### config.mk
export PLATFORM = ihp-sg13g2
export DESIGN_NAME = seg_pattern_rx
export DESIGN_NICKNAME = d
export VERILOG_FILES = /design/src/rtl/seg_pattern_rx.sv
export SDC_FILE = /design/constraint.sdc
export NUM_CORES = 1
export LEC_CHECK = 0
export ABC_CLOCK_PERIOD_IN_PS = 3000
export BUFFER_PORTS_ARGS = -buffer_cell sg13g2_buf_2
export CAP_MARGIN = 30
export CELL_PAD_IN_SITES_DETAIL_PLACEMENT = 0
export CELL_PAD_IN_SITES_GLOBAL_PLACEMENT = 1
export CORE_MARGIN = 20
export CORE_UTILIZATION = 45
export CTS_CLUSTER_DIAMETER = 80
export DETAILED_ROUTE_END_ITERATION = 6
export PLACE_DENSITY = 0.79
export SLEW_MARGIN = 5
export SYNTH_ARGS = -nofsm -noshare
export SYNTH_HDL_FRONTEND = slang
export SYNTH_SLANG_ARGS = --single-unit
### constraint.sdc
create_clock -name clk -period 3 [get_ports clk]
set_input_delay 0.3 -clock clk [delete_from_list [all_inputs] [get_ports clk]]
set_output_delay 0.3 -clock clk [all_outputs]
set_load 0.02 [all_outputs]
### src/rtl/seg_pattern_rx.sv
// Seven-segment pattern receiver: debounces segs_in, decodes stable patterns into class codes
// and hands them over through a valid/ready register. Optional SEGRX_ERRCNT_EN adds err_count.
module seg_pattern_rx #(
    parameter int STABLE_CYCLES = 4
) (
    input  logic       clk,
    input  logic       rst,
    input  logic [6:0] segs_in,
    input  logic       out_ready,
    output logic       code_valid,
    output logic [2:0] code,
    output logic       code_invalid,
    output logic       overflow
`ifdef SEGRX_ERRCNT_EN
    ,
    output logic [7:0] err_count
`endif
);

    localparam logic [7:0] STABLE = 8'(STABLE_CYCLES);

    typedef enum logic {S_WAIT, S_ARMED} state_t;

    function automatic logic [7:0] sat_inc(input logic [7:0] v, input logic [7:0] lim);
        return (v >= lim) ? lim : v + 8'd1;
    endfunction

    // Returns {invalid, code}.
    function automatic logic [3:0] decode(input logic [6:0] p);
        case (p)
            7'h3C:   return 4'b0_000;
            7'h6E:   return 4'b0_001;
            7'h4F:   return 4'b0_010;
            7'h5B:   return 4'b0_011;
            7'h6F:   return 4'b0_100;
            default: return 4'b1_111;
        endcase
    endfunction

    state_t      state, state_next;
    logic [6:0]  seg_q;
    logic [7:0]  cnt, cnt_next;
    logic [6:0]  last_rep;
    logic        reported;
    logic        seg_diff, reach, accept;
    logic        evt_vld_p1;
    logic [2:0]  evt_code_p1;
    logic        evt_inv_p1;

    assign seg_diff = (segs_in != seg_q);
    assign cnt_next = seg_diff ? 8'd1 : sat_inc(cnt, STABLE);
    assign reach    = !seg_diff && (cnt_next == STABLE) && (cnt != STABLE);

    // Stage p0: sampling, stability counter and acceptance
    always_ff @(posedge clk) begin
        if (rst) begin
            state    <= S_WAIT;
            seg_q    <= 7'd0;
            cnt      <= 8'd0;
            reported <= 1'b0;
        end else begin
            state <= state_next;
            seg_q <= segs_in;
            cnt   <= cnt_next;
            if (accept) begin
                reported <= 1'b1;
                last_rep <= seg_q;
            end
        end
    end

    always_comb begin
        state_next = state;
        if (seg_diff)
            state_next = S_WAIT;
        else if (cnt_next == STABLE)
            state_next = S_ARMED;
    end

    always_comb begin
        accept = 1'b0;
        if (state == S_WAIT && reach && (!reported || seg_q != last_rep))
            accept = 1'b1;
    end

    // Stage p1: decoded event awaiting the output register
    always_ff @(posedge clk) begin
        if (rst)
            evt_vld_p1 <= 1'b0;
        else
            evt_vld_p1 <= accept;
    end

    always_ff @(posedge clk) begin
        {evt_inv_p1, evt_code_p1} <= decode(seg_q);
    end

    // Stage p2: handshake output register; a busy register drops the event and flags overflow
    always_ff @(posedge clk) begin
        if (rst) begin
            code_valid   <= 1'b0;
            code         <= 3'd0;
            code_invalid <= 1'b0;
            overflow     <= 1'b0;
        end else if (evt_vld_p1) begin
            if (!code_valid || out_ready) begin
                code_valid   <= 1'b1;
                code         <= evt_code_p1;
                code_invalid <= evt_inv_p1;
            end else begin
                overflow <= 1'b1;
            end
        end else if (code_valid && out_ready) begin
            code_valid <= 1'b0;
        end
    end

`ifdef SEGRX_ERRCNT_EN
    always_ff @(posedge clk) begin
        if (rst)
            err_count <= 8'd0;
        else if (evt_vld_p1 && evt_inv_p1)
            err_count <= sat_inc(err_count, 8'd255);
    end
`endif

endmodule

Word-level counts from Yosys, hierarchy flattened
Cells that the tools add are included.
Storage, ports and cells
  input port bits: 10
  latch bits: 0
  memory bits (writable): 0
  word-level logic and storage cells: 50
  bits in registers: 35
  memories: 0
  bits in read-only memories: 0
Operators by class
  shift operators: 0
  add/subtract/negate cells: 1
  mux-type cells: 7
  order comparisons: 1
  equality and inequality tests: 10
  multiply operators: 0
  div/mod/pow operators: 0
  bitwise logic cells: 3
  reduce and logical (&&, ||, !) cells: 16
Operators with widths (number)
  == test 7 bit (second input constant): 4
  one-hot mux 4 bit (5 select lines): 1
  two-way mux 8 bit: 2
  != test 7 bit: 2
  adder 8 x 1 -> 8 bit (second input constant): 1
  == test 8 x 3 -> 1 bit (second input constant): 1
  >= comparator 8 x 3 -> 1 bit (second input constant): 1
  != test 8 x 3 -> 1 bit (second input constant): 1
  AND reduction 2 bit: 4
  == test 7 x 6 -> 1 bit (second input constant): 1
  logical AND 1 bit: 5
  two-way mux 1 bit: 4
  zero test 1 bit: 3
  NOT 1 bit: 3
  logical OR 1 bit: 2
  != test 2 x 1 -> 1 bit (second input constant): 1
  nonzero test 2 bit: 1
  OR reduction 2 bit: 1

Longest topological paths before layout
Gate-level depths: netlist of run 1.
  depth in word-level cells: 10
  depth in mapped cells: 7
  gate-level depth less buffers: 5

Least setup slack after synthesis of run 1
OpenSTA, ideal clock, no wires.
  path type: input -> register
  start point: input port segs_in[5]
  end point: register last_rep[4]
  path buffers: 1
  arrival: 1.022 ns
  library setup time: 0.122 ns
  stages on the path: 6
  required time: 2.878 ns
  path slack: 1.856 ns
  path through: xor2_1 nor4_2 nand2_2 nor3_2 buf_8 mux2_1
On the way
  cells in the longest elaborated chain, start to end: 9
  elaborated cells between the ends (all ways): 10
  classes of those cells: eq/ne (2); mux (2); reduce/logical (6)
Ends and longest elaborated chain
  start: declaration: RTL line 8  | input logic [6:0] segs_in,
  != test 7 bit (*): RTL line 50  | assign seg_diff = (segs_in != seg_q);
  two-way mux 8 bit: RTL line 51  | assign cnt_next = seg_diff ? 8'd1 : sat_inc(cnt, STABLE);
  == test 8 x 3 -> 1 bit: RTL line 52  | assign reach = !seg_diff && (cnt_next == STABLE) && (cnt != STABLE);
  logical AND 1 bit (*) (2 in a row): RTL line 52
  logical AND 1 bit (*) (2 in a row): RTL line 82  | if (state == S_WAIT && reach && (!reported || seg_q != last_rep))
  two-way mux 1 bit (*): RTL line 82
  AND reduction 2 bit (no source line) (*)
  end signal: assignment: RTL line 67  | last_rep <= seg_q;
  end: declaration: RTL line 43  | logic [6:0] last_rep;
Mark *: on every way between the ends. The rest lies on a longest branch, timed or not.
A chain may end at the register's enable or synchronous reset.

Worst setup path after layout of run 1
  start point: register seg_q[5]
  end point: register last_rep[6]
On the way
  cells in the longest elaborated chain, start to end: 9
  elaborated cells between the ends (all ways): 12
  classes of those cells: eq/ne (3); mux (2); reduce/logical (7)
Ends and longest elaborated chain
  start: declaration: RTL line 41  | logic [6:0] seg_q;
  start signal: assignment: RTL line 63  | seg_q <= segs_in;
  != test 7 bit: RTL line 50
  two-way mux 8 bit: RTL line 51
  == test 8 x 3 -> 1 bit: RTL line 52
  logical AND 1 bit (2 in a row): RTL line 52
  logical AND 1 bit: RTL line 82
  logical AND 1 bit (*): RTL line 82
  two-way mux 1 bit (*): RTL line 82
  AND reduction 2 bit (no source line) (*)
Marks and branches as above.

==> results of run 1 <==
-- where the power goes --
| group | internal, uW | total [uW] | switching, uW |
|---|---|---|---|
| clock | 111 | 203 | 91.8 |
| sequential | 538 | 544 | 5.89 |
| combinational | 13.4 | 30.0 | 16.6 |
| total | 663 | 777 | 114 |
-- cell families after synthesis --
| kind of cell | count (synthesis) | share of synthesized area, % |
|---|---|---|
| and+or+nand+nor | 46 | 17.4 |
| DFF | 30 | 58.8 |
| xor gates and xnor gates | 16 | 9.29 |
| AOI/OAI and AO/OA | 14 | 5.15 |
| buffers and inverters | 8 | 3.99 |
| muxes | 7 | 5.08 |
| other | 1 | 0.290 |
-- layout make-up --
type / instances / area [um^2]
Fill cell: 303 / 2370
Sequential cell: 30 / 1470
Multi-Input combinational cell: 83 / 924
Tie cell: 30 / 218
Timing Repair Buffer: 19 / 165
Clock buffer: 9 / 131
Inverter: 4 / 21.8
Clock inverter: 2 / 10.9
-- through the flow --
stage	hold slack [ns]	cells
2_1_floorplan	0.261	151
3_3_place_gp	0.270	166
3_5_place_dp	0.280	166
4_1_cts	0.240	177
5_1_grt	0.227	177
6_report	0.243	177
-- worst max-delay path, stage by stage (launching register included) --
cell and delay [ns]:
dfrbpq_1 0.29, xor2_1 0.12, nor4_2 0.21, nand2_2 0.12
nor3_2 0.11, buf_1 0.21, mux2_1 0.20
-- routing by layer --
metal / part of all wire, % / wire (um) / global-route usage, %
Metal3: 40 / 1410 / 6.34
Metal4: 0.91 / 32 / 0
Metal5: 0 / 0 / 0
Metal2: 59 / 2080 / 11.5
-- flip-flops by register name, summed over array words and instances (netlist names) --
register	count
last_rep	7
seg_q	7
cnt	3
code	3
evt_code_p1	3
code_invalid	1
code_valid	1
evt_inv_p1	1
evt_vld_p1	1
overflow	1
reported	1
state	1
-- cell usage in the layout (no fill, tap or decap), types with 2 or more instances in the layout --
cell       n
nor2_1    11
inv_1      6
buf_2     15
nand2_1    7
tiehi     30
xnor2_1    8
dfrbpq_1  30
nand2b_1   3
nand4_1    3
nor4_2     2
mux2_1     7
xor2_1     8
buf_4      9
nor2b_1    7
nand3_1    5
o21ai_1    3
a21oi_1   10
buf_1      4
nor4_1     2
-- path summary, 6_finish.rpt --
| path | start | endpoint |
|---|---|---|
| hold reg to reg | evt_code_p1[2] | code[2] |
| hold / removal | segs_in[3] | seg_q[3] |
| setup reg to reg | seg_q[5] | last_rep[6] |
| setup / recovery | seg_q[5] | last_rep[6] |
==> results.ini, run 1 <==
[sta]
setup_slack_ns = 1.61
slew_violations = 0
drv_fanout = 0
setup_viol = 0
fmax_ghz = 0.722
hold_violations = 0
period_minus_slack_ns = 1.39
worst_slew_pin_slew_ns = 0.203
rsz0062_at_grt = no
post-route-period-util_pct = 46.2
relSlewSlack_pct = 91.9
finClkSkew_ns = 0.00399
tns_ns = 0

[yosys]
synth-seq-cells = 30
synth_area_leaders = dfrbpq_1 59%, mux2_1 5.1%, xnor2_1 4.6%
yosysMostFrequentCell = dfrbpq_1
yosysTopAreaCell = dfrbpq_1
yosysWarnings = 1
synth_common_cells = 30 x dfrbpq_1, 11 x nor2_1, 10 x a21oi_1
yosys_most_used_dff = dfrbpq_1
synth-seq-area-share_pct = 58.8
avgSynthCellArea_um2 = 20.5
netlist_area_um2 = 2500
synth_top_area_share_pct = 58.8
synthCells = 122
ys_types = 25

[cts]
ctsHoldBuffers = 0
cts.path.max_buffers = 2
post_cts.repair.setup_buffers = 0
clk_latency_ns = 0.22
cts_tree = done
root_buffer = buf_4
htreeDepth = 3
cts.sinks = 30
cts_buffers = 9
clk_pin_slew_ns = 0.04
cts_resized = 0

[die]
core_um2 = 5310
io_pins = 16
fp-row-count = 19
n_tap_cell = 0
initial_core_util_pct = 47.1
dieArea_um2 = 13100
die_w_um = 115
fp.dieH_um = 115

[global_routing]
grt_pass1_wl_um = 5760
grt_max_degree = 9
first_global_vias = 939
overflow = 0
grtUsageTotal_pct = 4.29
antenna_found_initial = 0

[finish]
drive_gt1_share_pct = 15.8
finalInstanceArea_um2 = 2940
antenna-diode-count = 0
final_nets = 187
final_util_pct = 55.4
area_delta_synth_final_pct = 17.6

[critical_path]
crit_fanout = 8
critPathKind = register to register
r2r_slack_ns = 1.61
crit_required_ns = 3.10
startpoint_type = register
ff2ff_path_depth = 6
arrival_ns = 1.48
setup.worst_path.end_class = register

[power_and_ir_drop]
peakVddDrop_uv = 1690
finalPower_uw = 777
power_density_nw_per_um2 = 264
p_leak_uw = 0.159

[outcome]
status = completed

[detailed_routing]
vias = 876
finalWirelength_um = 3520
drt_iter0_markers = 66
via_per_inst = 4.95
dr.pass1.iters = 4
post-route-drc-count = 0
final_antenna_net_count = 0
wl_per_cell_um = 19.9

[place]
place.gp.congestion = 0.475
port_buffers = 15
post_dp_cell_area_um2 = 2800
preCtsSetupSlack_ns = 1.56
dpl.hpwl_um = 2760

[hold_path]
hold_depth = 2
hold_class = input port to register

[run]
cap_viol_max_count = 0

Note: power is estimated with default switching activity, not from simulation.
==> run 2, diff against run 1 <==
- ABC_CLOCK_PERIOD_IN_PS: 3000 -> 1300
- clock period: 3 -> 1.3 ns (I/O delays scaled with it)
==> run 2 against run 1 <==
Net effect:
- clock power grew 130%
- routed wire length grew 3.8%
- worst hold slack lost 0.17 ns
- combinational power grew to 2.6 times the previous value
- register-to-register slack lost 1.5 ns
- clock-buffer cell count is the same
- final cell count grew 4.0%
- largest power group unchanged
==> results.ini, run 2 (synthesis gave the netlist of run 1 again) <==
[outcome]
status = completed  ; unchanged

[die]
initial_core_util_pct = 47.1  ; unchanged
n_tap_cell = 0  ; unchanged
core_um2 = 5310  ; unchanged
fp.dieH_um = 115  ; unchanged
io_pins = 16  ; unchanged
fp-row-count = 19  ; unchanged
die_w_um = 115  ; unchanged
dieArea_um2 = 13100  ; unchanged

[detailed_routing]
post-route-drc-count = 0  ; unchanged
wl_metal4_um = 175  ; was 32 um
via_per_inst = 5.12  ; was 4.95
wl_metal2_um = 2040  ; was 2080 um
metal3_length_um = 1430  ; was 1410 um
finalWirelength_um = 3650  ; was 3520 um
dr.pass1.iters = 4  ; unchanged
wl_per_cell_um = 19.8  ; was 19.9 um
vias = 942  ; was 876
final_antenna_net_count = 0  ; unchanged
drt_iter0_markers = 52  ; was 66

[sta]
tns_ns = 0  ; unchanged
slew_violations = 0  ; unchanged
relSlewSlack_pct = 92.4  ; was 91.9%
finClkSkew_ns = 0.00358  ; was 0.00399 ns
drv_fanout = 0  ; unchanged
period_minus_slack_ns = 1.19  ; was 1.39 ns
worst_slew_pin_slew_ns = 0.190  ; was 0.203 ns
hold_violations = 0  ; unchanged
setup_viol = 0  ; unchanged
post-route-period-util_pct = 91.6  ; was 46.2%
rsz0062_at_grt = no  ; unchanged
fmax_ghz = 0.840  ; was 0.722 GHz

[finish]
final_cell_mix = 30 x dfrbpq_1, 30 x tiehi, 16 x buf_2  ; was 30 x dfrbpq_1, 30 x tiehi, 15 x buf_2
drive_gt1_share_pct = 15.8  ; about the same
antenna-diode-count = 0  ; unchanged
final_util_pct = 56.4  ; was 55.4%
multiInputGateArea_um2 = 924  ; unchanged
fillCellCount = 290  ; was 303
register_area_um2 = 1470  ; unchanged
final_nets = 194  ; was 187
largestRegisters = last_rep x7, seg_q x7  ; unchanged
area_delta_synth_final_pct = 19.7  ; was 17.6%

[cts]
cts.path.max_buffers = 2  ; unchanged
cts_buffers = 9  ; unchanged
post_cts.repair.setup_buffers = 0  ; unchanged
htreeDepth = 3  ; unchanged
cts_tree = done  ; unchanged
root_buffer = buf_4  ; unchanged
ctsHoldBuffers = 0  ; unchanged
cts.sinks = 30  ; unchanged
clk_latency_ns = 0.22  ; about the same
clk_pin_slew_ns = 0.04  ; about the same

[hold_path]
hold_depth = 2  ; unchanged
hp-start = segs_in[2]  ; was segs_in[3]
hold_class = input port to register  ; unchanged
whs_endpoint = seg_q[2]  ; was seg_q[3]

[place]
dpl.hpwl_um = 2880  ; was 2760 um
place.gp.congestion = 0.475  ; about the same
port_buffers = 15  ; unchanged

[critical_path]
startpoint_type = register  ; unchanged
r2r_slack_ns = 0.11  ; was 1.61 ns
crit_fanout = 6  ; was 8
ff2ff_path_depth = 6  ; unchanged
critPathKind = register to register  ; unchanged
cp_num_buf_inv = 1  ; unchanged
crit_required_ns = 1.40  ; was 3.10 ns
cp_slowest_cell = dfrbpq_1  ; unchanged
setup.worst_path.end_class = register  ; unchanged
r2r_end = last_rep[5]  ; was last_rep[6]
arrival_ns = 1.29  ; was 1.48 ns
crit_chain = xor2_1 -> nor4_2 -> nand2_2 -> nor3_2 -> buf_1 -> mux2_1  ; unchanged
r2r-start = seg_q[1]  ; was seg_q[5]
cpPeakStageDelay_ns = 0.25  ; was 0.29 ns
crit_family = simple AND/OR/NAND/NOR gates  ; unchanged

[global_routing]
overflow = 0  ; unchanged
first_global_vias = 971  ; was 939
grt_max_degree = 9  ; unchanged
grtUsageTotal_pct = 4.53  ; was 4.29%
antenna_found_initial = 0  ; unchanged
grt_pass1_wl_um = 5990  ; was 5760 um

[power_and_ir_drop]
p_comb_share_pct = 4.3  ; was 3.9%
p_int_uw = 1530  ; was 663 uW
p_leak_uw = 0.157  ; was 0.159 uW
power_density_nw_per_um2 = 602  ; was 264 nW/um^2
power.switching_uw = 269  ; was 114 uW
p_clk_share_pct = 26.3  ; was 26.2%
peakVddDrop_uv = 6780  ; was 1690 uV
p_seq_share_pct = 69.4  ; was 70.0%
swShare_pct = 14.9  ; was 14.7%

[run]
cap_viol_max_count = 0  ; unchanged

-- run 2: cell count changes in the layout (fill, tap and decap cells not counted), sizes merged --
cell,change
buf,+7
-- run 2: what timing repair did --
| item | 4_1_cts | 5_1_grt |
|---|---|---|
| endpoints found under the hold margin | 0 | 0 |
| resized for setup | 0 | 1 |
| endpoints found under the setup margin | 0 | 5 |
-- run 2: worst max path at each step --
stage | from | endpoint | slack, ns | cells after the start
final | seg_q[1] | last_rep[5] | 0.11 | 6
after global routing | seg_q[1] | last_rep[3] | 0.04 | 6
after CTS | seg_q[1] | last_rep[3] | 0.05 | 6
after detailed placement | seg_q[1] | last_rep[3] | 0.07 | 6
after global placement | seg_q[1] | last_rep[4] | 0.08 | 6
after floorplan | seg_q[5] | last_rep[4] | 0.19 | 7
-- run 2: cell type report --
type	instances	area share (%)
Tie cell	30	7.28
Multi-Input combinational cell	83	30.9
Clock inverter	2	0.364
Sequential cell	30	49.1
Inverter	4	0.728
Clock buffer	9	4.37
Timing Repair Buffer	26	7.28
-- run 2: power by group through the flow --
stage	Sequential (uW)	Combinational, uW	Clock, uW
after floorplan	1260	54.4	0
after global placement	1260	76.1	0
after detailed placement	1260	76.6	0
after CTS	1250	77.0	493
after global routing	1250	86.4	534
final	1250	77.4	474
-- run 2: per-stage QoR --
stage	power [uW]	hold slack, ns	area, um^2	setup WS, ns	instances
2_1_floorplan	1320	0.183	2710	0.193	151
3_3_place_gp	1340	0.270	2850	0.0776	173
3_5_place_dp	1340	0.275	2850	0.0711	173
4_1_cts	1820	0.0665	2990	0.0502	184
5_1_grt	1870	0.0559	2990	0.0422	184
6_report	1800	0.0750	2990	0.109	184
-- run 2: layer usage --
metal / global-route usage (%) / part of all wire (%) / up-vias
Metal1: - / - / 529
Metal2: 12.3 / 56 / 389
Metal3: 6.54 / 39 / 24
Metal4: 0 / 4.8 / 0
Metal5: 0 / 0 / -
==> run 3, diff against run 2 <==
- ABC_AREA: not set -> 1
- CTS_CLUSTER_SIZE: not set -> 4
- PLACE_DENSITY: 0.79 -> 0.81
==> run 3 against run 2 <==
Net effect:
- core utilization rose by 1.0 points
- first-iteration DRC count fell by 12%
- sequential cell count did not move
- combinational power fell by 5.0%
- die area rose by 1.6%
==> results.ini, run 3 <==
[sta]
relSlewSlack_pct = 93.3  ; was 92.4%
fmax_ghz = 0.853  ; was 0.840 GHz
setup_slack_ns = 0.127  ; was 0.109 ns
hold_slack_ns = 0.0721  ; was 0.0750 ns
tns_ns = 0  ; unchanged
drv_fanout = 0  ; unchanged
hold_violations = 0  ; unchanged
setup_viol = 0  ; unchanged
period_minus_slack_ns = 1.17  ; was 1.19 ns
slew_violations = 0  ; unchanged
worst_slew_pin_slew_ns = 0.169  ; was 0.190 ns
post-route-period-util_pct = 90.2  ; was 91.6%
finClkSkew_ns = 0.00279  ; was 0.00358 ns
rsz0062_at_grt = no  ; unchanged

[global_routing]
overflow = 0  ; unchanged
grt_pass1_wl_um = 6250  ; was 5990 um
first_global_vias = 1066  ; was 971
use_metal3_pct = 6.19  ; was 6.54%
metal2_usage_pct = 12.3  ; about the same
globalRoutemetal4Util_pct = 0  ; unchanged
grt-busiest-layer = Metal2  ; unchanged
antenna_found_initial = 0  ; unchanged
grtUsageTotal_pct = 4.41  ; was 4.53%
grt_max_degree = 9  ; unchanged

[finish]
area_delta_synth_final_pct = 20.6  ; was 19.7%
final_cell_mix = 36 x nand2_1, 30 x tiehi, 29 x dfrbpq_1  ; was 30 x dfrbpq_1, 30 x tiehi, 16 x buf_2
final_nets = 227  ; was 194
final_util_pct = 57.4  ; was 56.4%
final_common_cell = nand2_1
drive_gt1_share_pct = 14.7  ; was 15.8%
antenna-diode-count = 0  ; unchanged
largestRegisters = last_rep x7, seg_q x7  ; unchanged
finalInstanceArea_um2 = 3090  ; was 2990 um^2

[hold_path]
whs_endpoint = cnt[0]  ; was seg_q[2]
hold_depth = 2  ; unchanged
hp-start = rst  ; was segs_in[2]
hold_class = input port to register  ; unchanged

[cts]
cts.path.max_buffers = 2  ; unchanged
cts_buffers = 9  ; unchanged
htreeDepth = 3  ; unchanged
root_buffer = buf_4  ; unchanged
cts_tree = done  ; unchanged
cts.sinks = 30  ; unchanged
clk_latency_ns = 0.22  ; about the same
clk_pin_slew_ns = 0.04  ; about the same

[yosys]
yosysTopAreaCell = dfrbpq_1  ; unchanged
synth_area_leaders = dfrbpq_1 57%, nand2_1 10%, xnor2_1 6.8%  ; was dfrbpq_1 59%, mux2_1 5.1%, xnor2_1 4.6%
synth-seq-area-share_pct = 57.4  ; was 58.8%
ys_types = 20  ; was 25
yosysMostFrequentCell = nand2_1  ; was dfrbpq_1
netlist_area_um2 = 2560  ; was 2500 um^2
synth_top_area_share_pct = 57.4  ; was 58.8%
synthCells = 156  ; was 122
synth_common_cells = 36 x nand2_1, 30 x dfrbpq_1, 20 x inv_1  ; was 30 x dfrbpq_1, 11 x nor2_1, 10 x a21oi_1
yosysWarnings = 1  ; unchanged
avgSynthCellArea_um2 = 16.4  ; was 20.5 um^2
synth-seq-cells = 30  ; unchanged
yosys_most_used_dff = dfrbpq_1  ; unchanged

[power_and_ir_drop]
power_density_nw_per_um2 = 579  ; was 602 nW/um^2
swShare_pct = 14.3  ; was 14.9%
p_int_uw = 1530  ; about the same
p_leak_uw = 0.153  ; was 0.157 uW
p_comb_share_pct = 4.1  ; was 4.3%
p_seq_share_pct = 70.1  ; was 69.4%
peakVddDrop_uv = 3150  ; was 6780 uV
p_clk_share_pct = 25.8  ; was 26.3%
power.switching_uw = 255  ; was 269 uW

[run]
cap_viol_max_count = 0  ; unchanged

[die]
fp-row-count = 19  ; unchanged
core_um2 = 5380  ; was 5310 um^2
die_w_um = 115  ; about the same
n_tap_cell = 0  ; unchanged
dieArea_um2 = 13300  ; was 13100 um^2
io_pins = 16  ; unchanged
fp.dieH_um = 115  ; about the same
initial_core_util_pct = 47.6  ; was 47.1%

[critical_path]
setup.worst_path.end_class = register  ; unchanged
crit_fanout = 5  ; was 6
r2r-start = seg_q[3]  ; was seg_q[1]
crit_required_ns = 1.40  ; about the same
critPathKind = register to register  ; unchanged
r2r_slack_ns = 0.13  ; was 0.11 ns
arrival_ns = 1.28  ; was 1.29 ns
r2r_end = last_rep[6]  ; was last_rep[5]
ff2ff_path_depth = 9  ; was 6
startpoint_type = register  ; unchanged

[detailed_routing]
via_per_inst = 4.80  ; was 5.12
finalWirelength_um = 3780  ; was 3650 um
vias = 1042  ; was 942
wl_per_cell_um = 17.4  ; was 19.8 um
final_antenna_net_count = 0  ; unchanged
drt_iter0_markers = 46  ; was 52
post-route-drc-count = 0  ; unchanged
dr.pass1.iters = 3  ; was 4

[place]
preCtsSetupSlack_ns = 0.0749  ; was 0.0711 ns
place.gp.congestion = 0.498  ; was 0.475
post_dp_cell_area_um2 = 2940  ; was 2850 um^2
port_buffers = 15  ; unchanged
dpl.hpwl_um = 3110  ; was 2880 um

[outcome]
status = completed  ; unchanged

-- run 3: cell count changes in the layout (fill, tap and decap cells not counted), moves of 4 or more --
cell | previous run | this run
nand3_1 | 5 | 12
buf_1 | 10 | 6
mux2_1 | 7 | 0
xor2_1 | 8 | 0
o21ai_1 | 3 | 8
nand2_1 | 7 | 36
nor2_1 | 11 | 7
inv_1 | 6 | 22
xnor2_1 | 8 | 12
-- run 3: power by group through the flow --
stage	sequential [uW]	clock (uW)	combinational, uW
2_1_floorplan	1260	0	47.2
3_3_place_gp	1260	0	71.0
3_5_place_dp	1260	0	72.2
4_1_cts	1250	478	72.3
5_1_grt	1250	523	82.4
6_report	1250	461	73.5
-- run 3: area by class of cell --
class                      count  area [um^2]
inverter                      20          109
clock inverter                 2         10.9
tie                           30          218
timing repair buffer          23          203
multi-input combinational    103          943
fill                         313         2290
sequential                    30         1470
clock buffer                   9          131
-- run 3: per-stage QoR --
| stage | instances | power (uW) |
|---|---|---|
| floorplan | 185 | 1310 |
| global placement | 206 | 1330 |
| detailed placement | 206 | 1340 |
| CTS | 217 | 1800 |
| global route | 217 | 1860 |
| finish | 217 | 1790 |
-- run 3: worst max-delay path by stage --
| stage | from | endpoint | slack [ns] |
|---|---|---|---|
| 2_1_floorplan | seg_q[5] | last_rep[0] | 0.25 |
| 3_3_place_gp | seg_q[5] | last_rep[5] | 0.08 |
| 3_5_place_dp | seg_q[5] | last_rep[5] | 0.07 |
| 4_1_cts | seg_q[5] | last_rep[5] | 0.06 |
| 5_1_grt | seg_q[3] | last_rep[1] | 0.004 |
| 6_report | seg_q[3] | last_rep[6] | 0.13 |
-- run 3: per-layer routing --
layer / wire length, um / up-vias / part of all wire [%]
Metal3: 1470 / 10 / 39
Metal2: 2290 / 422 / 61
Metal5: 0 / - / 0
Metal1: - / 610 / -
Metal4: 22 / 0 / 0.58
-- run 3: critical path, stage by stage (launching register included) --
cell	delay [ns]
dfrbpq_1	0.24
xnor2_1	0.12
nand2_1	0.07
nor2b_2	0.08
nand3_1	0.16
nor2b_2	0.09
nand2_2	0.11
buf_4	0.12
nand2_1	0.03
nand2_1	0.04
-- run 3: timing repair --
item | 4_1_cts | 5_1_grt
hold endpoints to repair | 0 | 0
hold buffers | 0 | 0
setup endpoints to repair | 0 | 6
setup buffers | 0 | 0
resized for setup | 0 | 2
-- run 3: cells by family (layout without fill, tap and decap cells) --
group	count (synthesis)	count (layout)	synth area share, %
and+or+nand+nor	73	73	23.5
DFF	30	30	57.4
buffers and inverters	22	54	5.46
AOI/OAI and AO/OA	18	18	6.59
xor gates and xnor gates	12	12	6.80
other	1	30	0.283
